$ cat src/rtl/fsm_mon_pkg.sv
// Shared encodings for the observed upstream FSM and for the monitor FSM,
// plus the legal-transition table.
package fsm_mon_pkg;

    localparam logic [1:0] ST_S0  = 2'b00;
    localparam logic [1:0] ST_S1  = 2'b01;
    localparam logic [1:0] ST_S2  = 2'b10;
    localparam logic [1:0] ST_ILL = 2'b11;

    localparam logic [1:0] MON_IDLE  = 2'b00;
    localparam logic [1:0] MON_ARM   = 2'b01;
    localparam logic [1:0] MON_RUN   = 2'b10;
    localparam logic [1:0] MON_FAULT = 2'b11;

    localparam int unsigned DWELL_W = 8;

    // Legal moves of the upstream FSM, including the permitted holds.
    function automatic logic is_legal(input logic [1:0] prev, input logic [1:0] cur);
        logic ok;
        ok = 1'b0;
        case ({prev, cur})
            {ST_S0, ST_S0},
            {ST_S0, ST_S1},
            {ST_S1, ST_S0},
            {ST_S1, ST_S1},
            {ST_S2, ST_S0}: ok = 1'b1;
            default:        ok = 1'b0;
        endcase
        return ok;
    endfunction

endpackage

$ cat src/rtl/sat_counter.sv
// Saturating up-counter; clr together with inc loads 1 so a restart can count
// the current cycle.
module sat_counter #(
    parameter int unsigned W   = 8,
    parameter logic [W-1:0] MAX = '1
) (
    input  logic         clk,
    input  logic         rst,
    input  logic         clr,
    input  logic         inc,
    output logic [W-1:0] q
);

    always_ff @(posedge clk) begin
        if (rst) begin
            q <= '0;
        end else if (clr) begin
            q <= inc ? W'(1) : '0;
        end else if (inc && (q < MAX)) begin
            q <= q + W'(1);
        end
    end

endmodule

$ cat src/rtl/fsm_state_monitor.sv
// Watches a 2-bit upstream FSM, flags illegal moves, S2 entries and stuck
// states, and counts legal transitions while armed and running.
module fsm_state_monitor
    import fsm_mon_pkg::*;
#(
    parameter int unsigned STUCK_LIMIT = 8,
    parameter int unsigned CNT_W       = 8
) (
    input  logic             clk,
    input  logic             rst,
    input  logic [1:0]       state_in,
    input  logic             mon_en,
    input  logic             clr,
    output logic             illegal_err,
    output logic             s2_hit,
    output logic             stuck_err,
    output logic [CNT_W-1:0] trans_cnt,
    output logic [1:0]       last_state,
    output logic [1:0]       mon_state
);

    logic [1:0]         state_d;
    logic               run_active;
    logic               arm_active;
    logic               changed;
    logic               illegal;
    logic               s2_entry;
    logic               stuck;
    logic               count_trans;
    logic               dwell_clr;
    logic               dwell_inc;
    logic [DWELL_W-1:0] dwell_q;

    // Event decode for the sample currently on state_in.
    always_comb begin
        run_active  = 1'b0;
        arm_active  = 1'b0;
        changed     = 1'b0;
        illegal     = 1'b0;
        s2_entry    = 1'b0;
        stuck       = 1'b0;
        count_trans = 1'b0;
        dwell_clr   = 1'b0;
        dwell_inc   = 1'b0;

        run_active = mon_en && !clr && (mon_state == MON_RUN);
        arm_active = mon_en && !clr && (mon_state == MON_ARM);
        changed    = (state_in != last_state);

        // A code-11 sample is reported once; the move out of it is not judged again.
        illegal  = (state_in == ST_ILL) ||
                   ((last_state != ST_ILL) && !is_legal(last_state, state_in));
        s2_entry = (state_in == ST_S2) && changed;
        stuck    = !changed && (dwell_q >= DWELL_W'(STUCK_LIMIT - 1));

        count_trans = run_active && changed && !illegal;
        dwell_inc   = arm_active || run_active;
        dwell_clr   = !run_active || changed;
    end

    // Monitor FSM next state; clr wins over a same-cycle error.
    always_comb begin
        state_d = mon_state;
        if (!mon_en) begin
            state_d = MON_IDLE;
        end else if (clr) begin
            state_d = MON_ARM;
        end else begin
            case (mon_state)
                MON_IDLE:  state_d = MON_ARM;
                MON_ARM:   state_d = MON_RUN;
                MON_RUN:   if (illegal || stuck) state_d = MON_FAULT;
                MON_FAULT: state_d = MON_FAULT;
                default:   state_d = MON_IDLE;
            endcase
        end
    end

    always_ff @(posedge clk) begin
        if (rst) begin
            mon_state  <= MON_IDLE;
            last_state <= ST_S0;
        end else begin
            mon_state  <= state_d;
            last_state <= state_in;
        end
    end

    // Sticky flags, only ever set while running.
    always_ff @(posedge clk) begin
        if (rst || clr) begin
            illegal_err <= 1'b0;
            s2_hit      <= 1'b0;
            stuck_err   <= 1'b0;
        end else if (run_active) begin
            if (illegal)  illegal_err <= 1'b1;
            if (s2_entry) s2_hit      <= 1'b1;
            if (stuck)    stuck_err   <= 1'b1;
        end
    end

    sat_counter #(
        .W   (CNT_W),
        .MAX ({CNT_W{1'b1}})
    ) u_trans_cnt (
        .clk (clk),
        .rst (rst),
        .clr (clr),
        .inc (count_trans),
        .q   (trans_cnt)
    );

    sat_counter #(
        .W   (DWELL_W),
        .MAX (DWELL_W'(STUCK_LIMIT))
    ) u_dwell (
        .clk (clk),
        .rst (rst),
        .clr (dwell_clr),
        .inc (dwell_inc),
        .q   (dwell_q)
    );

endmodule

$ cat config.mk
export PLATFORM = ihp-sg13g2
export DESIGN_NAME = fsm_state_monitor
export DESIGN_NICKNAME = d
export VERILOG_FILES = /design/src/rtl/fsm_mon_pkg.sv /design/src/rtl/sat_counter.sv /design/src/rtl/fsm_state_monitor.sv
export SDC_FILE = /design/constraint.sdc
export NUM_CORES = 1
export LEC_CHECK = 0
export ABC_AREA = 1
export BUFFER_PORTS_ARGS = -buffer_cell sg13g2_buf_2
export CORE_AREA = 18 18 81 84
export DETAILED_ROUTE_END_ITERATION = 7
export DIE_AREA = 0 0 99 102
export HOLD_SLACK_MARGIN = 0.08
export PLACE_DENSITY_LB_ADDON = 0.1
export SLEW_MARGIN = 20
export SYNTH_ARGS = -nofsm -noshare
export SYNTH_HDL_FRONTEND = slang
export SYNTH_SLANG_ARGS = --single-unit
$ cat constraint.sdc
create_clock -name clk -period 1.9 [get_ports clk]
set_input_delay 0.095 -clock clk [delete_from_list [all_inputs] [get_ports clk]]
set_output_delay 0.095 -clock clk [all_outputs]
set_load 0.03 [all_outputs]
## Word level (Yosys, flattened, before mapping)

Index checks and enable logic that the tools add are counted.
Widths: inputs -> output; s select.

| word-level totals | value |
|---|---|
| bits in registers | 23 |
| bits in latches | 0 |
| memory bits (writable) | 0 |
| bits in read-only memories | 0 |
| bits of input ports | 6 |
| output and inout bits | 15 |
| word-level logic and storage cells | 67 |
| memories | 0 |

| operators by class | value |
|---|---|
| add/sub/neg operators | 2 |
| $mul | 0 |
| divide/modulo/power cells | 0 |
| $lt $le $gt $ge | 3 |
| equal/unequal tests | 13 |
| shift-type cells | 0 |
| mux-type cells | 10 |
| bitwise logic cells | 1 |
| reductions and logical operators | 30 |

Operators by type and width:

| kind | count |
|---|---|
| $mux 8 | 4 |
| $add 8x1->8 const B | 2 |
| $logic_and 1x1->1 | 10 |
| $eq 2x2->1 const B | 4 |
| $eq 4x3->1 const B | 2 |
| $ge 8x3->1 const B | 1 |
| $lt 8x4->1 const B | 1 |
| $lt 8x8->1 const B | 1 |
| $pmux 2 s4 | 1 |
| $reduce_and 2->1 | 3 |
| $logic_not 1->1 | 5 |
| $logic_or 1x1->1 | 5 |
| $reduce_or 5->1 | 1 |
| $eq 4x1->1 const B | 1 |
| $eq 4x4->1 const B | 1 |
| $logic_not 4->1 | 1 |
| $mux 1 | 4 |
| $reduce_bool 2->1 | 2 |
| $ne 3x2->1 const B | 1 |
| $reduce_or 3->1 | 1 |
| $eq 2x1->1 const B | 1 |
| $logic_not 2->1 | 1 |
| $mux 2 | 1 |
| $ne 2x1->1 const B | 1 |
| 4 further kinds | 4 |

## Longest topological paths before layout

Gate-level depths: netlist (run 1).

| depth | value |
|---|---|
| word-level depth | 11 |
| mapped depth | 10 |
| gate-level depth less buffers | 10 |

## Cells and area by module

Synthesis (run 1) repeated with hierarchy kept, for this count alone.

| unflattened totals | value |
|---|---|
| cells, all modules | 162 |
| area total of the unflattened synthesis | 2273.4 um^2 |

Modules (own cells, without submodules):

| module | instances | cells an instance | area each (um^2) | sequential area each (um^2) |
|---|---|---|---|---|
| sat_counter at u_trans_cnt | 1 | 59 | 807.4 | 391.9 |
| fsm_state_monitor | 1 | 53 | 756.6 | 342.9 |
| sat_counter at u_dwell | 1 | 50 | 709.4 | 391.9 |

## Worst setup path before layout (run 1)

OpenSTA, ideal clock, no wires.

| path | value |
|---|---|
| path kind | reg2reg |
| from | reg u_trans_cnt.q[0] |
| to | reg u_trans_cnt.q[3] |
| setup time | 123 ps |
| arrival time | 1018 ps |
| required time | 1777 ps |
| slack | 759 ps |
| cell stages (with the launch flop) | 8 |
| buffers on the path | 0 |
| period minus slack after synthesis | 1141 ps |
| cell sequence | dfrbpq_1 nand3_1 nor3_2 nand4_1 nand2_2 nand2_2 nand2_1 a21oi_1 |

| on the way | value |
|---|---|
| longest elaborated chain between the ends | 3 |
| elaborated cells between the ends (all ways) | 6 |
| those cells by class | add/sub (1); order compare (1); mux (2); reduce/logical (2) |

Ends and longest elaborated chain:

| what | RTL line | source |
|---|---|---|
| start, declared | sat_counter.sv:11 | `output logic [W-1:0] q` |
| start signal, assigned | sat_counter.sv:18 | `q <= inc ? W'(1) : '0;` |
| start signal, assigned | sat_counter.sv:20 | `q <= q + W'(1);` |
| $add 8x1->8 or $lt 8x8->1 (tied branches) | sat_counter.sv:20, sat_counter.sv:19 |  |
| $mux 8 or $logic_and 1x1->1 (tied branches) | sat_counter.sv:19 | `end else if (inc && (q < MAX)) begin` |
| $mux 8 or $reduce_bool 2->1 (tied branches) | n/a |  |

Parallel ways exist; a longest one is shown, timed or not. The select of a mux whose other input is x is not followed.
A chain may end at the register's enable or synchronous reset.

## Worst setup path after layout (run 1)

| path | value |
|---|---|
| from | in state_in[0] |
| to | reg u_trans_cnt.q[5] |

| on the way | value |
|---|---|
| longest elaborated chain between the ends | 10 |
| elaborated cells between the ends (all ways) | 17 |
| those cells by class | eq/ne (6); mux (1); reduce/logical (10) |

Ends and longest elaborated chain:

| what | RTL line | source |
|---|---|---|
| start, declared | fsm_state_monitor.sv:11 | `input logic [1:0] state_in,` |
| $eq 4x1->1 (tied with other cells) | fsm_mon_pkg.sv:21 | `case ({prev, cur})` |
| $reduce_or 5->1 | fsm_mon_pkg.sv:21 |  |
| $mux 1 | fsm_mon_pkg.sv:21 |  |
| $logic_not 1->1 | fsm_state_monitor.sv:52 | `((last_state != ST_ILL) && !is_legal(last_state, state_in));` |
| $logic_and 1x1->1 | fsm_state_monitor.sv:52 |  |
| $logic_or 1x1->1 | fsm_state_monitor.sv:51 | `illegal = (state_in == ST_ILL) \|\|` |
| $logic_not 1->1 | fsm_state_monitor.sv:56 | `count_trans = run_active && changed && !illegal;` |
| $logic_and 1x1->1 (*) | fsm_state_monitor.sv:56 |  |
| $logic_and 1x1->1 (*) | sat_counter.sv:19 |  |
| $reduce_bool 2->1 (no source line) (*) | n/a |  |

Every way passes the cells marked *; elsewhere a longest branch is shown, timed or not.

==> run_results.csv, run 1 <==
group,metric,value,unit
layout,area_growth,23.1,%
pwr,total_power,0.000851,W
sta,hold_viol,0,
sta,setup_tns,0,ns
floorplan,start_util,0.502,
routing,detail_route.first_pass.iterations,4,
synthesis,yosys_warnings,1,
clocking,htree_levels,2,
critical_path,crit_fanout,8,
routing,ant_nets,0,
routing,drt-total-wl,3.28,mm
grt,antenna_found_initial,0,
floorplan,taps,0,
routing,vias,961,
sta,tightest_slew,0.319,ns
layout,insertedDiodeCount,0,
synthesis,synth-seq-cells,23,
floorplan,chipWidth,99,um
critical_path,critPathLaunchType,"primary input",
floorplan,ios,21,
synthesis,avgSynthCellArea,15.0,um^2
synthesis,synth_comb_area_leader,"simple AND/OR/NAND/NOR gates",
pwr,ir_worst_vdd,2.46,mV
layout,fin_nets,194,
synthesis,synth_xor_area_frac,0.00721,
sta,layout_min_cycle_time,1.32,ns
critical_path,worstSetupPathType,"primary input to register",
grt,overflow,0,
placed_design,io_buffer_count,20,
clocking,clk_pin_slew_worst_paths,0.07,ns
clocking,clkSinkCount,23,
synthesis,synth_compound_area_frac,0.123,
sta,slew-limit-headroom,0.873,
synthesis,synthMuxAreaShare,0,
outcome,outcome,"finished, final reports clean",
clocking,insertion_delay,0.20,ns
floorplan,die_y,102,um
placed_design,gp_congestion,0.459,
worst_hold_path,worst_hold_path_type,"primary input to register",
critical_path,end_kind,"register",
clocking,post-cts-setup-buffer-count,0,
clocking,ctsLongestPathBuffers,2,
routing,drc,0,
synthesis,synthCells,134,
clocking,cts_buffers,5,
floorplan,fp.dieArea,10100,um^2
layout,drive_above_1_share,0.166,
sta,drv_fanout,0,
sta,finalMaxSlewViolations,0,
grt,grt_pass1_wl,5.43,mm
grt,grt_max_degree,9,
routing,avgRoutedWirePerCell,17.5,um
placed_design,place_hpwl,2.59,mm
floorplan,core_area,4010,um^2
clocking,root_buffer,"buf_2",
critical_path,cp.required,1.99,ns
sta,rsz0062_at_grt,"no",
clocking,cts_tree,"built",
synthesis,synth_area,2010,um^2
sta,period_share,0.693,
synthesis,ys_types,20,
routing,drt_iter0_drc,53,
layout,n_fill_cell,219,
synthesis,synth_simple_gate_area_share,0.233,
synthesis,seq_area_frac_synth,0.559,
grt,grt_usage,0.0502,
grt,grt_pass1_vias,958,
sta,whs,0.115,ns
routing,via_per_inst,5.14,
sta,clock_skew,0.00576,ns
sta,max_freq,0.760,GHz
pwr,powerDensity,343,nW/um^2
critical_path,crit_arrival,1.41,ns
floorplan,fp-row-count,17,
flow_run,drv_cap,0,
sta,finalSetupViolCount,0,
pwr,p_leak,104,nW
## state kept, by name, indices dropped and copies added (netlist names)
register       count
last_state         2
mon_state          2
s2_hit             1
u_dwell.q          8
stuck_err          1
illegal_err        1
u_trans_cnt.q      8
## worst paths after layout
check / start / to / slack [ns] / depth (start not counted)
worst max register to register: u_trans_cnt.q[0] / u_trans_cnt.q[5] / 0.61 / 7
worst max-delay path: state_in[0] / u_trans_cnt.q[5] / 0.58 / 11
worst min register to register: u_dwell.q[4] / u_dwell.q[4] / 0.28 / 2
worst min-delay path: state_in[1] / s2_hit / 0.12 / 3
## stage by stage
step / utilization / setup slack [ns] / std cells / cell area (um^2)
2_1_floorplan: - / 0.759 / 156 / 2170
3_3_place_gp: 0.589 / 0.695 / 177 / 2360
3_5_place_dp: 0.589 / 0.660 / 177 / 2360
4_1_cts: 0.618 / 0.597 / 187 / 2480
5_1_grt: 0.618 / 0.470 / 187 / 2480
6_report: 0.618 / 0.583 / 187 / 2480
## layout make-up
type,instances,area [um^2],area share
Clock buffer,5,45.4,0.0183
Clock inverter,1,5.44,0.00220
Inverter,27,147,0.0593
Multi-Input combinational cell,83,733,0.296
Sequential cell,23,1130,0.455
Tie cell,23,167,0.0673
Timing Repair Buffer,25,254,0.102
## logic make-up after synthesis
logic type	count (synthesis)
buffers and inverters	27
XOR/XNOR	1
flip-flops	23
other	1
AND/OR/NAND/NOR	55
AO/OA/AOI/OAI	27
## report_power, final
part,internal [W],total [W],switching [W]
Clock,0.0000543,0.000155,0.000101
Sequential,0.000653,0.000655,0.00000216
Combinational,0.0000156,0.0000410,0.0000253
Total,0.000723,0.000851,0.000128
## routing by layer
metal   GRT usage  share of wire  wire length [um]
Metal5          0              0                 0
Metal4          0          0.034               112
Metal3     0.0710           0.39              1290
Metal2      0.136           0.57              1880
## timing repair
| item | CTS | global route |
|---|---|---|
| gates resized for setup | 0 | 0 |
| setup endpoints to repair | 0 | 0 |
| hold buffers | 4 | 0 |
| hold endpoints to repair | 4 | 0 |
## critical path, cell delays in order
cell,delay (ns)
dlygate4sd3_1,0.36
buf_2,0.08
inv_1,0.05
nand2_1,0.08
o21ai_1,0.10
o21ai_1,0.12
nor2_2,0.11
nand2_2,0.08
buf_1,0.15
o21ai_1,0.12
a21oi_1,0.06
## synth_stat cells (all sizes together)
master  count  area share
o21ai      10       0.045
and3        2       0.013
a21o        1      0.0063
inv        27       0.073
nor3        3       0.017
xnor2       1      0.0072
nand3       3       0.014
nor2       18       0.068
nand4       3       0.016
nor4        1      0.0054
nor2b       3       0.015
tiehi       1      0.0036
nand2b      2      0.0090
nand2      20       0.076
a21oi      16       0.072
dfrbpq     23        0.56
## cell usage in the layout, fill, tap and decap left out
cell type / count
dfrbpq_1: 23
xnor2_1: 1
nor4_1: 1
nor3_2: 1
nand2b_1: 2
nand4_1: 3
nor2b_2: 1
inv_1: 28
nor2b_1: 2
nor2_2: 2
nand3_1: 3
a21o_1: 1
nor3_1: 2
nor2_1: 16
nand2_2: 2
dlygate4sd3_1: 4
tiehi: 23
buf_1: 1
and3_1: 2
nand2_1: 18
a21oi_1: 16
buf_2: 25
o21ai_1: 10
No activity file was read; power rests on OpenSTA's default activity.
==> inputs of run 2 (changes only) <==
clock period = 1.3 ns   (was 1.9 ns; I/O delays follow)
==> run_results.csv, run 2 (synthesis gave the netlist of run 1 again) <==
group,metric,value,unit
sta,finalMaxSlewViolations,0,
routing,vias,1024,
grt,grt_pass1_vias,986,
critical_path,end_kind,"register",
floorplan,chipWidth,99,um
worst_hold_path,worst_hold_path_type,"primary input to register",
grt,grt_util_metal4,0,
sta,max_freq,0.823,GHz
clocking,insertion_delay,0.20,ns
routing,wl_metal2,2.07,mm
critical_path,crit_fanout,5,
clocking,cts_tree,"built",
grt,grt_use_metal2,0.136,
placed_design,io_buffer_count,20,
routing,via_per_inst,5.15,
clocking,root_buffer,"buf_2",
layout,area_growth,29.3,%
layout,area.sequential,1130,um^2
grt,grt-busiest-layer,"Metal2",
pwr,powerDensity,480,nW/um^2
routing,ant_nets,0,
layout,top_regs,"u_dwell.q: 8 flops, u_trans_cnt.q: 8 flops",
routing,avgRoutedWirePerCell,17.9,um
grt,grt_max_degree,8,
clocking,ctsLongestPathBuffers,2,
routing,wl_metal4,118,um
outcome,outcome,"finished, final reports clean",
floorplan,fp.dieArea,10100,um^2
routing,drt_iter0_drc,74,
critical_path,worstSetupPathType,"primary input to register",
clocking,clkSinkCount,23,
routing,detail_route.first_pass.iterations,4,
grt,use_metal3,0.0769,
layout,n_fill_cell,227,
floorplan,ios,21,
sta,finalSetupViolCount,0,
clocking,clk_pin_slew_worst_paths,0.07,ns
layout,fin_nets,206,
pwr,p_leak,95.7,nW
grt,grt_usage,0.0517,
critical_path,critPathLaunchType,"primary input",
grt,grt_pass1_wl,5.58,mm
sta,tightest_slew,0.369,ns
sta,slew-limit-headroom,0.853,
grt,overflow,0,
critical_path,cp.required,1.40,ns
grt,antenna_found_initial,0,
placed_design,place_hpwl,2.64,mm
clocking,htree_levels,2,
pwr,ir_worst_vdd,3.31,mV
floorplan,taps,0,
placed_design,dpl.cell_count,179,
sta,drv_fanout,0,
layout,multi_input_area,740,um^2
layout,final_cell_mix,"inv_1, buf_2, tiehi",
layout,insertedDiodeCount,0,
layout,final_util,0.649,
layout,layout_commonest_cell,"inv_1",
pwr,total_power,0.00125,W
clocking,cts_buffers,5,
sta,hold_viol,0,
layout,drive_above_1_share,0.186,
placed_design,gp_congestion,0.459,
floorplan,die_y,102,um
sta,period_share,0.935,
routing,drt-total-wl,3.56,mm
routing,drc,0,
floorplan,start_util,0.502,
critical_path,crit_arrival,1.31,ns
layout,fin_cells,199,
sta,clock_skew,0.00969,ns
sta,layout_min_cycle_time,1.22,ns
routing,metal3_length,1.37,mm
flow_run,drv_cap,0,
floorplan,core_area,4010,um^2
floorplan,fp-row-count,17,
[run 2: per-layer routing]
metal | up-vias | share of wire
Metal1 | 549 | -
Metal3 | 26 | 0.39
Metal5 | - | 0
Metal2 | 449 | 0.58
Metal4 | 0 | 0.033
[run 2: area by class of cell]
| class | count | share of cell area |
|---|---|---|
| Inverter | 27 | 0.0571 |
| Timing Repair Buffer | 37 | 0.141 |
| Tie cell | 23 | 0.0641 |
| Sequential cell | 23 | 0.434 |
| Clock inverter | 1 | 0.00209 |
| Clock buffer | 5 | 0.0174 |
| Multi-Input combinational cell | 83 | 0.284 |
[run 2: per-stage QoR]
| step | TNS (ns) | hold slack (ns) | instance area (um^2) | setup WS (ns) |
|---|---|---|---|---|
| 3_3_place_gp | 0 | 0.238 | 2380 | 0.172 |
| 3_5_place_dp | 0 | 0.236 | 2380 | 0.110 |
| 6_report | 0 | 0.121 | 2600 | 0.0848 |
| 4_1_cts | 0 | 0.104 | 2510 | 0.00895 |
| 2_1_floorplan | 0 | 0.118 | 2170 | 0.159 |
| 5_1_grt | -0.0199 | 0.113 | 2600 | -0.0173 |
[run 2: power by group]
part           internal (W)  switching (W)   total, W
registers          0.000954     0.00000360   0.000958
logic             0.0000270      0.0000399  0.0000669
clock network     0.0000793       0.000145   0.000225
[run 2: final timing paths]
check                           cells past startpoint  slack (ns)             start          endpoint
worst max-delay path                               11        0.08       state_in[0]  u_trans_cnt.q[1]
worst min-delay path                                4        0.12               clr      mon_state[1]
worst max register to register                      7        0.13  u_trans_cnt.q[2]  u_trans_cnt.q[5]
worst min register to register                      2        0.28      u_dwell.q[4]      u_dwell.q[4]
[run 2: repair_timing]
item / 4_1_cts / 5_1_grt
setup buffers: 0 / 9
setup endpoints to repair: 0 / 4
hold endpoints to repair: 5 / 0
hold buffers: 5 / 0
resized for setup: 0 / 7
[run 2: worst max-delay path: stages]
cell and delay [ns]:
dlygate4sd3_1 0.36, buf_2 0.09, inv_2 0.04, nand2_2 0.06
o21ai_1 0.11, o21ai_1 0.10, nor2_2 0.10, nand2_2 0.10
buf_8 0.10, o21ai_1 0.12, nor2_2 0.06
==> inputs of run 3 (changes only) <==
CTS_BUF_LIST = sg13g2_buf_8   (was unset)
CTS_CLUSTER_DIAMETER = 60   (was unset)
==> run_results.csv, run 3 (synthesis gave the netlist of run 1 again) <==
group,metric,value,unit
critical_path,worstSetupPathType,"register to register",
sta,tightest_slew,0.356,ns
clocking,insertion_delay,0.14,ns
routing,drt-total-wl,3.39,mm
pwr,p_clk_frac,0.312,
sta,rsz0062_at_grt,"no",
clocking,root_buffer,"buf_8",
floorplan,chipWidth,99,um
floorplan,core_area,4010,um^2
grt,antenna_found_initial,0,
routing,via_per_inst,5.12,
critical_path,worst-r2r-setup-slack,0.14,ns
outcome,outcome,"finished, final reports clean",
pwr,powerDensity,584,nW/um^2
sta,max_freq,0.863,GHz
routing,detail_route.first_pass.iterations,4,
critical_path,worstSetupStartpoint,"mon_state[1]",
placed_design,gp_congestion,0.459,
clocking,clk_pin_slew_worst_paths,0.03,ns
worst_hold_path,hold_path_depth,2,
floorplan,taps,0,
pwr,p_leak,98.3,nW
pwr,p_seq_frac,0.652,
sta,layout_min_cycle_time,1.16,ns
grt,grt_pass1_vias,968,
worst_hold_path,hold_end,"last_state[1]",
clocking,cts_buffers,5,
pwr,ir_worst_vdd,4.09,mV
clocking,clkSinkCount,23,
layout,layout_commonest_cell,"inv_1",
clocking,ctsLongestPathBuffers,2,
layout,area_growth,26.3,%
layout,fin_cells,190,
critical_path,end_kind,"register",
routing,ant_nets,0,
routing,vias,972,
worst_hold_path,worst_hold_path_type,"primary input to register",
clocking,cts_tree,"built",
sta,finalMaxSlewViolations,0,
critical_path,r2r_start,"mon_state[1]",
grt,grt_usage,0.0525,
layout,final_util,0.634,
clocking,htree_levels,2,
layout,drive_above_1_share,0.184,
grt,overflow,0,
floorplan,die_y,102,um
routing,avgRoutedWirePerCell,17.8,um
sta,drv_fanout,0,
placed_design,place_hpwl,2.64,mm
layout,fin_nets,197,
layout,final_cell_mix,"inv_1, tiehi, buf_2",
floorplan,fp.dieArea,10100,um^2
floorplan,fp-row-count,17,
floorplan,ios,21,
pwr,netSwitchingFraction,0.146,
flow_run,drv_cap,0,
sta,finalSetupViolCount,0,
grt,grt_max_degree,8,
pwr,p_int,0.00127,W
sta,slew-limit-headroom,0.858,
worst_hold_path,hold_start,"rst",
sta,setup_tns,0,ns
sta,whs,0.0867,ns
critical_path,reg2reg_depth,11,
critical_path,crit_fanout,5,
sta,hold_viol,0,
placed_design,place_area,2380,um^2
layout,insertedDiodeCount,0,
layout,finish.instance_area,2540,um^2
critical_path,cp.required,1.31,ns
sta,clock_skew,0.00235,ns
layout,top_regs,"u_dwell.q: 8 flops, u_trans_cnt.q: 8 flops",
critical_path,critPathLaunchType,"register",
critical_path,crit_arrival,1.17,ns
floorplan,start_util,0.502,
routing,drt_iter0_drc,45,
critical_path,worstReg2RegEnd,"u_trans_cnt.q[1]",
pwr,power.switching,0.000217,W
layout,n_fill_cell,232,
sta,period_share,0.891,
placed_design,io_buffer_count,20,
placed_design,dpl.cell_count,179,
routing,drc,0,
grt,grt_pass1_wl,5.54,mm
pwr,pwr-share-comb,0.036,
## run 3: cell count changes in the layout (fill, tap and decap cells not counted), moves of 4 or more
cell / before / now
buf_1: 11 / 7
dlygate4sd3_1: 5 / 0
buf_8: 1 / 5
buf_2: 25 / 21
## run 3: cell type report
| class | instances | area, um^2 | share of cell area |
|---|---|---|---|
| clock inverter | 1 | 5.44 | 0.00214 |
| inverter | 27 | 147 | 0.0578 |
| clock buffer | 5 | 118 | 0.0464 |
| sequential | 23 | 1130 | 0.445 |
| timing repair buffer | 28 | 241 | 0.0949 |
| tie | 23 | 167 | 0.0656 |
| multi-input combinational | 83 | 733 | 0.288 |
## run 3: worst max-delay path by stage
| stage | to | cells past startpoint | slack [ns] |
|---|---|---|---|
| finish | u_trans_cnt.q[1] | 11 | 0.14 |
| global placement | u_trans_cnt.q[2] | 7 | 0.17 |
| CTS | u_trans_cnt.q[1] | 7 | 0.06 |
| global route | u_trans_cnt.q[1] | 11 | 0.02 |
| floorplan | u_trans_cnt.q[3] | 7 | 0.16 |
| detailed placement | u_trans_cnt.q[1] | 8 | 0.11 |
## run 3: worst max-delay path: stages (launching register included)
cell,delay (ns)
dfrbpq_1,0.21
inv_1,0.04
nor2_1,0.08
inv_1,0.06
nor2_2,0.08
nand2_1,0.08
nor2_2,0.10
nand2_2,0.09
buf_2,0.11
inv_1,0.03
a21oi_1,0.06
nor2_1,0.08
## run 3: power groups by stage
stage	Clock [W]	Combinational, W	Sequential [W]
final	0.000463	0.0000535	0.000968
after global routing	0.000508	0.0000604	0.000968
after CTS	0.000476	0.0000522	0.000967
after detailed placement	0	0.0000521	0.000976
after global placement	0	0.0000513	0.000976
after floorplan	0	0.0000290	0.000980
## run 3: through the flow
step,total power [W],setup slack (ns)
4_1_cts,0.00150,0.0608
3_5_place_dp,0.00103,0.110
5_1_grt,0.00154,0.0235
2_1_floorplan,0.00101,0.159
6_report,0.00148,0.142
3_3_place_gp,0.00103,0.172
## run 3: per-layer routing
layer / track usage / wire (um) / share of wire
Metal4: 0 / 104 / 0.031
Metal2: 0.138 / 1970 / 0.58
Metal3: 0.0777 / 1320 / 0.39
Metal5: 0 / 0 / 0
## run 3: timing repair
item                                    4_1_cts  5_1_grt
setup buffers                                 0        5
hold buffers                                  0        0
endpoints found under the setup margin        0        3
resized for setup                             0        4
